File: config.mk
export PLATFORM = ihp-sg13g2
export DESIGN_NAME = hist_ctrl
export DESIGN_NICKNAME = d
export VERILOG_FILES = /design/src/rtl/hist_ctrl.sv
export SDC_FILE = /design/constraint.sdc
export NUM_CORES = 1
export LEC_CHECK = 0
export BUFFER_PORTS_ARGS = -buffer_cell sg13g2_buf_2
export CORE_MARGIN = 24
export CORE_UTILIZATION = 25
export CTS_BUF_LIST = sg13g2_buf_4
export DETAILED_ROUTE_END_ITERATION = 10
export PLACE_DENSITY = 0.5
export RECOVER_POWER = 50
export SYNTH_ARGS = -nofsm -noshare
export SYNTH_HDL_FRONTEND = slang
export SYNTH_SLANG_ARGS = --single-unit
File: constraint.sdc
create_clock -name clk -period 3.3 [get_ports clk]
set_input_delay 0.33 -clock clk [delete_from_list [all_inputs] [get_ports clk]]
set_output_delay 0.33 -clock clk [all_outputs]
set_load 0.005 [all_outputs]
File: src/rtl/hist_ctrl.sv
`default_nettype none
// ============================================================================
// Module   : hist_ctrl
// Purpose  : Sequences one 256-bin dual-port RAM (ram_p) to build a gray-level
//            histogram per frame: clear all bins, accumulate one count per
//            accepted pixel with a pipelined read-modify-write (same-bin
//            forwarding), stream the 256 counts out, then pulse done.
// Ports    : clk, rst (sync, active-high)
//            frame_start / frame_end  frame control pulses
//            pix_valid, pix_data, pix_ready  pixel stream (8-bit bin index)
//            busy, done, sat_flag     status
//            hist_valid, hist_bin, hist_count  readout stream (no backpressure)
//            ram_data, ram_wren, ram_wraddress, ram_rden, ram_rdaddress,
//            ram_q                    ram_p master interface (q 1 cycle after
//                                     rden, read-during-write returns OLD data)
// Revision : 1.0 - initial release
// ============================================================================
module hist_ctrl #(
    parameter int BITWIDTH = 16
) (
    input  logic                clk,
    input  logic                rst,
    input  logic                frame_start,
    input  logic                frame_end,
    input  logic                pix_valid,
    input  logic [7:0]          pix_data,
    output logic                pix_ready,
    output logic                busy,
    output logic                done,
    output logic                sat_flag,
    output logic                hist_valid,
    output logic [7:0]          hist_bin,
    output logic [BITWIDTH-1:0] hist_count,
    output logic [BITWIDTH-1:0] ram_data,
    output logic                ram_wren,
    output logic [7:0]          ram_wraddress,
    output logic                ram_rden,
    output logic [7:0]          ram_rdaddress,
    input  logic [BITWIDTH-1:0] ram_q
);

    localparam logic [2:0] c_ST_IDLE  = 3'd0;
    localparam logic [2:0] c_ST_CLEAR = 3'd1;
    localparam logic [2:0] c_ST_ACCUM = 3'd2;
    localparam logic [2:0] c_ST_FLUSH = 3'd3;
    localparam logic [2:0] c_ST_READ  = 3'd4;
    localparam logic [2:0] c_ST_DONE  = 3'd5;

    localparam logic [BITWIDTH-1:0] c_ONE = BITWIDTH'(1);

    logic [2:0]          r_state;
    logic [2:0]          w_state_nxt;
    // Shared cycle counter: CLEAR address 0..255, READ address 0..255 plus
    // one drain cycle (256) in which the bin-255 beat is presented.
    logic [8:0]          r_cnt;

    // Stage 1 of the accumulate pipeline (pixel read issued last cycle).
    logic                r_s1_valid;
    logic [7:0]          r_s1_bin;
    // Write issued by stage 1 in the previous cycle; the RAM returns old data
    // for a read that collided with it, so that value is forwarded instead.
    logic                r_lw_valid;
    logic [7:0]          r_lw_bin;
    logic [BITWIDTH-1:0] r_lw_data;

    logic                r_sat;
    logic                r_hist_valid;
    logic [7:0]          r_hist_bin;

    logic                w_accept;
    logic                w_fwd;
    logic [BITWIDTH-1:0] w_old;
    logic                w_is_max;
    logic [BITWIDTH-1:0] w_new;

    assign w_accept = pix_valid && (r_state == c_ST_ACCUM);
    assign w_fwd    = r_lw_valid && (r_lw_bin == r_s1_bin);
    assign w_old    = w_fwd ? r_lw_data : ram_q;
    assign w_is_max = &w_old;
    assign w_new    = w_is_max ? w_old : (w_old + c_ONE);

    // Next state and RAM-side outputs
    always_comb begin
        w_state_nxt   = r_state;
        ram_wren      = 1'b0;
        ram_wraddress = 8'd0;
        ram_data      = '0;
        ram_rden      = 1'b0;
        ram_rdaddress = 8'd0;

        case (r_state)
            c_ST_IDLE:  if (frame_start) w_state_nxt = c_ST_CLEAR;
            c_ST_CLEAR: if (r_cnt == 9'd255) w_state_nxt = c_ST_ACCUM;
            c_ST_ACCUM: if (frame_end) w_state_nxt = c_ST_FLUSH;
            c_ST_FLUSH: w_state_nxt = c_ST_READ;
            c_ST_READ:  if (r_cnt == 9'd256) w_state_nxt = c_ST_DONE;
            c_ST_DONE:  w_state_nxt = c_ST_IDLE;
            default:    w_state_nxt = c_ST_IDLE;
        endcase

        // Stage 1 is never valid during CLEAR, so the two writers never collide.
        if (r_state == c_ST_CLEAR) begin
            ram_wren      = 1'b1;
            ram_wraddress = r_cnt[7:0];
        end else if (r_s1_valid) begin
            ram_wren      = 1'b1;
            ram_wraddress = r_s1_bin;
            ram_data      = w_new;
        end

        if (w_accept) begin
            ram_rden      = 1'b1;
            ram_rdaddress = pix_data;
        end else if ((r_state == c_ST_READ) && !r_cnt[8]) begin
            ram_rden      = 1'b1;
            ram_rdaddress = r_cnt[7:0];
        end
    end

    always_ff @(posedge clk) begin
        if (rst) begin
            r_state      <= c_ST_IDLE;
            r_cnt        <= 9'd0;
            r_s1_valid   <= 1'b0;
            r_s1_bin     <= 8'd0;
            r_lw_valid   <= 1'b0;
            r_lw_bin     <= 8'd0;
            r_lw_data    <= '0;
            r_sat        <= 1'b0;
            r_hist_valid <= 1'b0;
            r_hist_bin   <= 8'd0;
        end else begin
            r_state <= w_state_nxt;

            if (r_state != w_state_nxt) begin
                r_cnt <= 9'd0;
            end else if ((r_state == c_ST_CLEAR) || (r_state == c_ST_READ)) begin
                r_cnt <= r_cnt + 9'd1;
            end

            r_s1_valid <= w_accept;
            r_s1_bin   <= pix_data;
            r_lw_valid <= r_s1_valid;
            r_lw_bin   <= r_s1_bin;
            r_lw_data  <= w_new;

            if ((r_state == c_ST_IDLE) && frame_start) begin
                r_sat <= 1'b0;
            end else if (r_s1_valid && w_is_max) begin
                r_sat <= 1'b1;
            end

            r_hist_valid <= (r_state == c_ST_READ) && !r_cnt[8];
            r_hist_bin   <= r_cnt[7:0];
        end
    end

    assign pix_ready  = (r_state == c_ST_ACCUM);
    assign busy       = (r_state != c_ST_IDLE);
    assign done       = (r_state == c_ST_DONE);
    assign sat_flag   = r_sat;
    assign hist_valid = r_hist_valid;
    assign hist_bin   = r_hist_bin;
    assign hist_count = r_hist_valid ? ram_q : '0;

endmodule
`default_nettype wire

==> summary.md, run 1 <==
| Metric | Value |
|---|---|
| Hold_ws | 0.245 ns |
| H-tree depth | 3 |
| Dpl ws | 1.22 ns |
| Leading cell type by number of instances after synthesis | dfrbpq_1 |
| # fillers | 1,724 |
| Initial DRC count | 164 |
| CP endpoint kind | primary output |
| Setup-failing EPs final | 0 |
| Critical path class | register to primary output |
| Clock Sinks | 56 |
| Initial Util | 25.9% |
| Height of the die | 208 um |
| Hold Crit Class | input pin to register |
| Post-route total power | 1.30 mW |
| Max_cap viols | 0 |
| DPL Wire Length | 13,000 um |
| RD Place Congestion | 0.564 |
| Post-route worst setup slack | 0.973 ns |
| IO Pins | 92 |
| CTS tree | built |
| Worst VDD drop | 1850 uV |
| Crit path launch type | register |
| Max_slew headroom | 81.6% |
| Synthesis Warnings | 1 |
| Dominant cells by area after synthesis | dfrbpq_1 43%, o21ai_1 4.5%, nand2_1 4.2% |
| Sequential share of the synthesized area | 42.8% |
| Tapcells | 0 |
| Post-Synthesis Cells | 437 |
| Metal2 wire length | 8120 um |
| Initial antenna violation count | 0 |
| Worst-path clk slew | 0.05 ns |
| Placed cell count | 565 |
| Top-area cell type share of the netlist area | 42.8% |
| Maximum root-to-sink buffer count | 2 |
| Leakage Power | 1090 nW |
| All-Layer GR Usage | 4.82% |
| Metal4 WL post-DR | 409 um |
| Worst EP arrival | 2.00 ns |
| Via density per instance | 5.67 |
| Final worst path period share | 70.5% |
| Post-layout min period | 2.33 ns |
| Max-fanout violation count | 0 |
| Pwr Density | 172 nW/um^2 |
| Clk_skew | 0.00501 ns |
| Syn Area/Cell | 14.7 um^2 |
| Critical Path RT | 2.97 ns |
| Core Area | 24,800 um^2 |
| Via count | 3,254 |
| ANT cells | 0 |
| Syn-to-layout area delta | 17.9% |
| PostCTS Resize Cnt | 0 |
| Site Rows | 41 |
| First-pass GRT wire length | 23,300 um |
| TNS Setup | 0 ns |
| DRC Markers | 0 |
| Width of the chip | 208 um |
| Root buf cell | buf_4 |
| Hold Fails Final Rpt | 0 |
| Mapped cell area | 6410 um^2 |
| Post-CTS Hold Fix Bufs | 0 |
| Area leader, netlist | dfrbpq_1 |
| Number of global-route vias before repair | 3,380 |
| Drt pass-1 iters | 4 |
| Metal3 wire length | 7050 um |
| Most instantiated cells after synthesis | 56 x dfrbpq_1, 37 x nand2_1, 33 x buf_1 |
| Status | completed |
| Layout cell share with drive strength beyond 1 | 12.9% |
| Avg WL per Cell | 27.1 um |
| Top_reg_cell synth | dfrbpq_1 |
| Non-Filler Instances | 574 |
| Setup bufs post-CTS | 0 |
| # port buffers | 91 |
| Largest net degree at the start of global routing | 9 |
| Grt ovf | 0 |
| Unrepaired setup endpoints after global routing | false |
| Die area | 43,300 um^2 |
| Reg2Reg Setup Slack | 1.48 ns |
| Later-pin clock latency in the skew report | 0.24 ns |
| Fmax | 430 MHz |
| Routed wire length | 15,600 um |
| Nets | 605 |
| Slew @ Worst Pin | 0.461 ns |
| Yosys cell types | 32 |
| Final slew viol count | 0 |
| CTS Buf Count | 9 |
| Max FO, Critical Path | 8 |
| Post-detailed-route count of antenna-violating nets | 0 |
| Number of synthesized register bits | 56 |
[critical path, cell delays in order, from the launching register on]
cell      delay [ns]
dfrbpq_1        0.24
nand4_1         0.37
nor4_1          0.44
buf_1           0.23
mux2_1          0.19
mux2_2          0.14
and2_1          0.08
buf_2           0.08
[layout by cell type, fill, tap and decap left out, drive strengths merged, types with 9 or more instances in the layout]
cell,n
buf,122
nor2,32
o21ai,32
nor4,12
xor2,10
nand2,37
nand4,9
nand3,18
a22oi,24
nor3,14
and2,28
dfrbpq,56
nor2b,25
tiehi,56
mux2,13
nand2b,13
xnor2,18
inv,23
[routing by layer]
metal	global-route usage, %	vias up	part of all wire (%)
Metal5	0	-	0
Metal4	0.0411	0	2.6
Metal3	7.94	62	45
Metal2	11.7	1461	52
Metal1	-	1731	-
[registers in the layout, summed over array words and instances (netlist names)]
name / count
r_lw_data: 16
r_cnt: 9
hist_bin: 8
r_lw_bin: 8
r_s1_bin: 8
r_state: 3
hist_valid: 1
r_lw_valid: 1
r_s1_valid: 1
sat_flag: 1
[through the flow]
| stage | area (um^2) | util [%] |
|---|---|---|
| global route | 7560 | 30.5 |
| finish | 7560 | 30.5 |
| CTS | 7610 | 30.7 |
| detailed placement | 7480 | 30.2 |
| global placement | 7480 | 30.2 |
| floorplan | 6810 | - |
[report_power, final]
group / switching [mW] / internal, mW / total, mW
Combinational: 0.0593 / 0.0417 / 0.101
Clock: 0.146 / 0.101 / 0.247
Sequential: 0.0137 / 0.936 / 0.950
[kinds of logic (layout without fill, tap and decap cells)]
group | count (synthesis) | count (layout) | share of synthesized area (%)
xor+xnor | 28 | 28 | 6.34
compound gates | 68 | 68 | 10.7
other cells | 1 | 56 | 0.113
simple gates | 208 | 208 | 29.5
buf+inv | 63 | 145 | 6.90
mux | 13 | 13 | 3.71
flops | 56 | 56 | 42.8
[layout make-up]
type | count | area (um^2) | share of cell area (%)
tie cells | 56 | 406 | 5.38
inverters | 23 | 125 | 1.66
flip-flops and latches | 56 | 2740 | 36.3
multi-input cells | 317 | 3220 | 42.6
clock buffers | 9 | 131 | 1.73
repair buffers | 113 | 933 | 12.3
[final timing paths]
| path | start | endpoint | cells after the start |
|---|---|---|---|
| max | r_lw_data[1]$_SDFF_PP0_ | ram_data[14] | 7 |
| min reg2reg | r_s1_bin[4]$_SDFF_PP0_ | r_lw_bin[4]$_SDFF_PP0_ | 1 |
| min | pix_data[3] | r_s1_bin[3]$_SDFF_PP0_ | 2 |
| max reg2reg | r_lw_data[1]$_SDFF_PP0_ | sat_flag$_SDFFE_PP0P_ | 6 |
(Power assumes the default switching activity.)
==> inputs of run 2 (changes only) <==
- clock period: 3.3 -> 2.19 ns (I/O delays scaled with it)
==> summary.md, run 2 (synthesized netlist as in run 1, its figures left out) <==
| Metric | Value |
|---|---|
| Clk_skew | 0.00830 ns |
| Grt Metal2 use | 12.2% |
| Finished Cell Area | 7580 um^2 |
| Slew @ Worst Pin | 0.483 ns |
| Commonest non-fill, non-tap cell in the layout | buf_2 |
| Metal4 WL post-DR | 264 um |
| Routed wire length | 16,000 um |
| CTS Buf Count | 9 |
| CP startpoint | r_lw_data[0]$_SDFF_PP0_ |
| Avg WL per Cell | 27.8 um |
| Post-route total power | 1.96 mW |
| Pwr Density | 258 nW/um^2 |
| IO Pins | 92 |
| Setup bufs post-CTS | 0 |
| Final worst path period share | 88.0% |
| Nets | 606 |
| Setup-failing EPs final | 0 |
| Metal2 wire length | 8620 um |
| Dpl ws | 0.423 ns |
| Net Sw Power | 0.333 mW |
| Number of global-route vias before repair | 3,396 |
| Comb pwr share | 7.8% |
| # port buffers | 91 |
| Via count | 3,265 |
| Worst-path clk slew | 0.05 ns |
| Drt pass-1 iters | 4 |
| Critical path class | register to primary output |
| Cell family with most CP delay | simple AND/OR/NAND/NOR gates |
| CP endpoint kind | primary output |
| Post-Route Utilization | 30.6% |
| Later-pin clock latency in the skew report | 0.24 ns |
| Min-delay src | pix_data[7] |
| Root buf cell | buf_4 |
| RD Place Congestion | 0.562 |
| Site Rows | 41 |
| Slowest cell on crit path | dfrbpq_1 |
| Unrepaired setup endpoints after global routing | false |
| Max_cap viols | 0 |
| Top Registers | r_lw_data x16, r_cnt x9 |
| Placed Area | 7500 um^2 |
| CTS tree | built |
| TNS Setup | 0 ns |
| Grt ovf | 0 |
| Metal4 Use GR | 0% |
| Initial antenna violation count | 0 |
| Clock Sinks | 56 |
| Max_slew headroom | 80.7% |
| Placed cell count | 566 |
| Number of buffers and inverters on the critical path | 3 |
| Crit-path cells | nand4_1 > buf_1 > or4_1 > nor4_2 > buf_1 > o21ai_1 > o21ai_1 > buf_2 |
| Hold_ws | 0.131 ns |
| Worst VDD drop | 2280 uV |
| Fmax | 519 MHz |
| Hold Fails Final Rpt | 0 |
| Top reg by flops | r_lw_data |
| Critical Path RT | 1.97 ns |
| Non-Filler Instances | 575 |
| Maximum root-to-sink buffer count | 2 |
| Final slew viol count | 0 |
| GR peak layer | Metal2 |
| Max FO, Critical Path | 8 |
| Switching portion of total power | 17.0% |
| Largest register FFs | 16 |
| Hold Crit Class | input pin to register |
| Largest net degree at the start of global routing | 9 |
| Height of the die | 208 um |
| Core Area | 24,800 um^2 |
| Status | completed |
| Post-route worst setup slack | 0.264 ns |
| Die area | 43,300 um^2 |
| H-tree depth | 3 |
| Max-fanout violation count | 0 |
| Post-layout min period | 1.93 ns |
| Layout cell share with drive strength beyond 1 | 13.2% |
| Post-detailed-route count of antenna-violating nets | 0 |
| Metal3 wire length | 7120 um |
| Pint | 1.63 mW |
| Tapcells | 0 |
| Seq pwr share | 73.0% |
| Initial Util | 25.9% |
| DPL Wire Length | 13,400 um |
| Width of the chip | 208 um |
| First-pass GRT wire length | 24,000 um |
| Worst EP arrival | 1.71 ns |
| Worst r2r src | r_lw_data[0]$_SDFF_PP0_ |
| All-Layer GR Usage | 4.98% |
| Crit path launch type | register |
| Initial DRC count | 158 |
| Via density per instance | 5.68 |
| DRC Markers | 0 |
| ANT cells | 0 |
| Clock share of power | 19.2% |
| Post-CTS Hold Fix Bufs | 0 |
| Syn-to-layout area delta | 18.2% |
| Metal3 Usage GRT | 8.13% |
| Slowest stage delay, CP | 0.24 ns |
| Leakage Power | 1090 nW |
| Most frequent cells in the layout | 62 x buf_2, 56 x dfrbpq_1, 56 x tiehi, 51 x buf_1, 37 x nand2_1 |
==> run 2: power by group through the flow <==
stage	Clock, mW	Combinational [mW]	Sequential [mW]
floorplan	0	0.108	1.44
global placement	0	0.150	1.45
detailed placement	0	0.153	1.45
CTS	0.398	0.153	1.43
global route	0.435	0.171	1.43
finish	0.376	0.153	1.43
==> run 2: per-layer routing <==
layer	vias to the layer above	share of wire, %
Metal4	0	1.6
Metal2	1467	54
Metal5	-	0
Metal3	61	44
Metal1	1737	-
==> run 2: worst register-to-register path, stage by stage (launching register included) <==
cell	delay, ns
dfrbpq_1	0.24
nand4_1	0.20
buf_1	0.17
or4_1	0.23
nor4_2	0.16
buf_1	0.20
o21ai_1	0.10
o21ai_1	0.07
==> run 2: worst paths after layout <==
check                                                 to  slack (ns)  cells past startpoint
worst max-delay path                         ram_data[9]        0.26                      8
worst min register to register    r_lw_bin[1]$_SDFF_PP0_        0.31                      1
worst max register to register  r_lw_data[11]$_SDFF_PP0_        0.69                      7
worst min-delay path              r_s1_bin[7]$_SDFF_PP0_        0.13                      2
==> run 2: repair_timing <==
action,CTS,global route
endpoints found under the hold margin,0,0
gates resized for setup,0,1
endpoints found under the setup margin,0,4
==> run 2: area by class of cell <==
cell class,count,area (um^2)
fillers,1699,17200
multi-input cells,317,3230
flip-flops and latches,56,2740
repair buffers,114,947
tie cells,56,406
clock buffers,9,131
inverters,23,125
==> inputs of run 3 (changes only) <==
--- a/config.mk
+++ b/config.mk
@@ -8,5 +8,6 @@
 export BUFFER_PORTS_ARGS = -buffer_cell sg13g2_buf_2
-export CORE_MARGIN = 24
+export CORE_MARGIN = 17
 export CORE_UTILIZATION = 25
 export CTS_BUF_LIST = sg13g2_buf_4
+export CTS_CLUSTER_DIAMETER = 100
 export DETAILED_ROUTE_END_ITERATION = 10
--- a/constraint.sdc
+++ b/constraint.sdc
@@ -3,2 +3,2 @@
 set_output_delay 0.219 -clock clk [all_outputs]
-set_load 0.005 [all_outputs]
+set_load 0.05 [all_outputs]
==> summary.md, run 3 (synthesized netlist as in run 1, its figures left out) <==
| Metric | Value |
|---|---|
| Initial Util | 25.9% |
| Maximum root-to-sink buffer count | 2 |
| Later-pin clock latency in the skew report | 0.25 ns |
| Grt ovf | 0 |
| Tapcells | 0 |
| CTS tree | built |
| IO Pins | 92 |
| Top Registers | r_lw_data x16, r_cnt x9 |
| Post-Route Utilization | 30.6% |
| RD Place Congestion | 0.574 |
| Avg WL per Cell | 26.2 um |
| Post-route total power | 1.97 mW |
| Hold Crit Class | input pin to register |
| Placed cell count | 566 |
| Nets | 606 |
| Worst-path clk slew | 0.06 ns |
| Max-fanout violation count | 0 |
| Setup-failing EPs final | 0 |
| Slew @ Worst Pin | 0.486 ns |
| Leakage Power | 1080 nW |
| Worst EP arrival | 1.78 ns |
| Most frequent cells in the layout | 63 x buf_2, 56 x dfrbpq_1, 56 x tiehi, 50 x buf_1, 37 x nand2_1 |
| Site Rows | 41 |
| Final worst path period share | 91.5% |
| Slowest cell on crit path | dfrbpq_1 |
| Via density per instance | 5.62 |
| CP endpoint kind | primary output |
| All-Layer GR Usage | 5.31% |
| Number of buffers and inverters on the critical path | 4 |
| Height of the die | 194 um |
| Post-layout min period | 2.00 ns |
| Top reg by flops | r_lw_data |
| Post-detailed-route count of antenna-violating nets | 0 |
| Non-Filler Instances | 575 |
| Syn-to-layout area delta | 18.3% |
| # port buffers | 91 |
| ANT cells | 0 |
| Max_cap viols | 0 |
| Fmax | 499 MHz |
| Pwr Density | 259 nW/um^2 |
| Die area | 37,700 um^2 |
| H-tree depth | 3 |
| Clock Sinks | 56 |
| Unrepaired setup endpoints after global routing | false |
| CTS Buf Count | 9 |
| First-pass GRT wire length | 22,600 um |
| Commonest non-fill, non-tap cell in the layout | buf_2 |
| Worst VDD drop | 3400 uV |
| Initial antenna violation count | 0 |
| Root buf cell | buf_4 |
| Reg2Reg Setup Slack | 0.69 ns |
| Cell family with most CP delay | buffers and inverters |
| Clk_skew | 0.00697 ns |
| Number of global-route vias before repair | 3,338 |
| Critical path class | register to primary output |
| Max FO, Critical Path | 7 |
| Width of the chip | 194 um |
| Core Area | 24,800 um^2 |
| Crit-path cells | nand4_1 > buf_1 > nor4_1 > buf_1 > buf_2 > mux2_1 > mux2_2 > and2_1 > buf_2 |
| Max_slew headroom | 80.6% |
| Layout cell share with drive strength beyond 1 | 13.4% |
| DRC Markers | 0 |
| TNS Setup | 0 ns |
| Slowest stage delay, CP | 0.24 ns |
| DPL Wire Length | 12,600 um |
| Hold Fails Final Rpt | 0 |
| Largest net degree at the start of global routing | 9 |
| Crit path launch type | register |
| Critical Path RT | 1.97 ns |
| Status | completed |
| Drt pass-1 iters | 4 |
| Initial DRC count | 137 |
| Largest register FFs | 16 |
| Routed wire length | 15,100 um |
| Final slew viol count | 0 |
| Via count | 3,233 |
## run 3: cell types whose count changed in the layout (fill, tap and decap cells not counted)
cell | previous run | this run
buf_1 | 51 | 50
buf_2 | 62 | 63
## run 3: path summary, 6_finish.rpt
check / start / cells after the start / to
min reg2reg: r_s1_bin[4]$_SDFF_PP0_ / 1 / r_lw_bin[4]$_SDFF_PP0_
max: r_lw_data[0]$_SDFF_PP0_ / 9 / ram_data[14]
min: pix_data[6] / 2 / r_s1_bin[6]$_SDFF_PP0_
max reg2reg: r_lw_data[0]$_SDFF_PP0_ / 8 / r_lw_data[14]$_SDFF_PP0_
## run 3: where the power goes
group	switching, mW	internal [mW]
clock network	0.224	0.152
logic	0.0957	0.0627
registers	0.0207	1.41
total	0.340	1.62
## run 3: cell type report
cell class / count / area [um^2]
Tie cell: 56 / 406
Timing Repair Buffer: 114 / 949
Clock buffer: 9 / 131
Fill cell: 1746 / 17200
Inverter: 23 / 125
Sequential cell: 56 / 2740
Multi-Input combinational cell: 317 / 3230
## run 3: per-layer routing
metal	routed length (um)	track usage, %	vias to the layer above
Metal1	-	-	1734
Metal4	281	0	0
Metal3	6890	8.90	56
Metal5	0	0	-
Metal2	7880	12.7	1443
## run 3: what timing repair did
item	4_1_cts	5_1_grt
setup endpoints to repair	0	7
hold buffers	0	0
resized for setup	0	3
setup buffers	0	0
## run 3: stage by stage
step                      area, um^2  worst slack [ns]  hold slack (ns)
final                           7590             0.186            0.128
after global routing            7590            0.0332           0.0926
after CTS                       7620             0.124            0.113
after detailed placement        7490             0.370            0.297
after global placement          7490             0.439            0.290
after floorplan                 6810             0.531            0.276
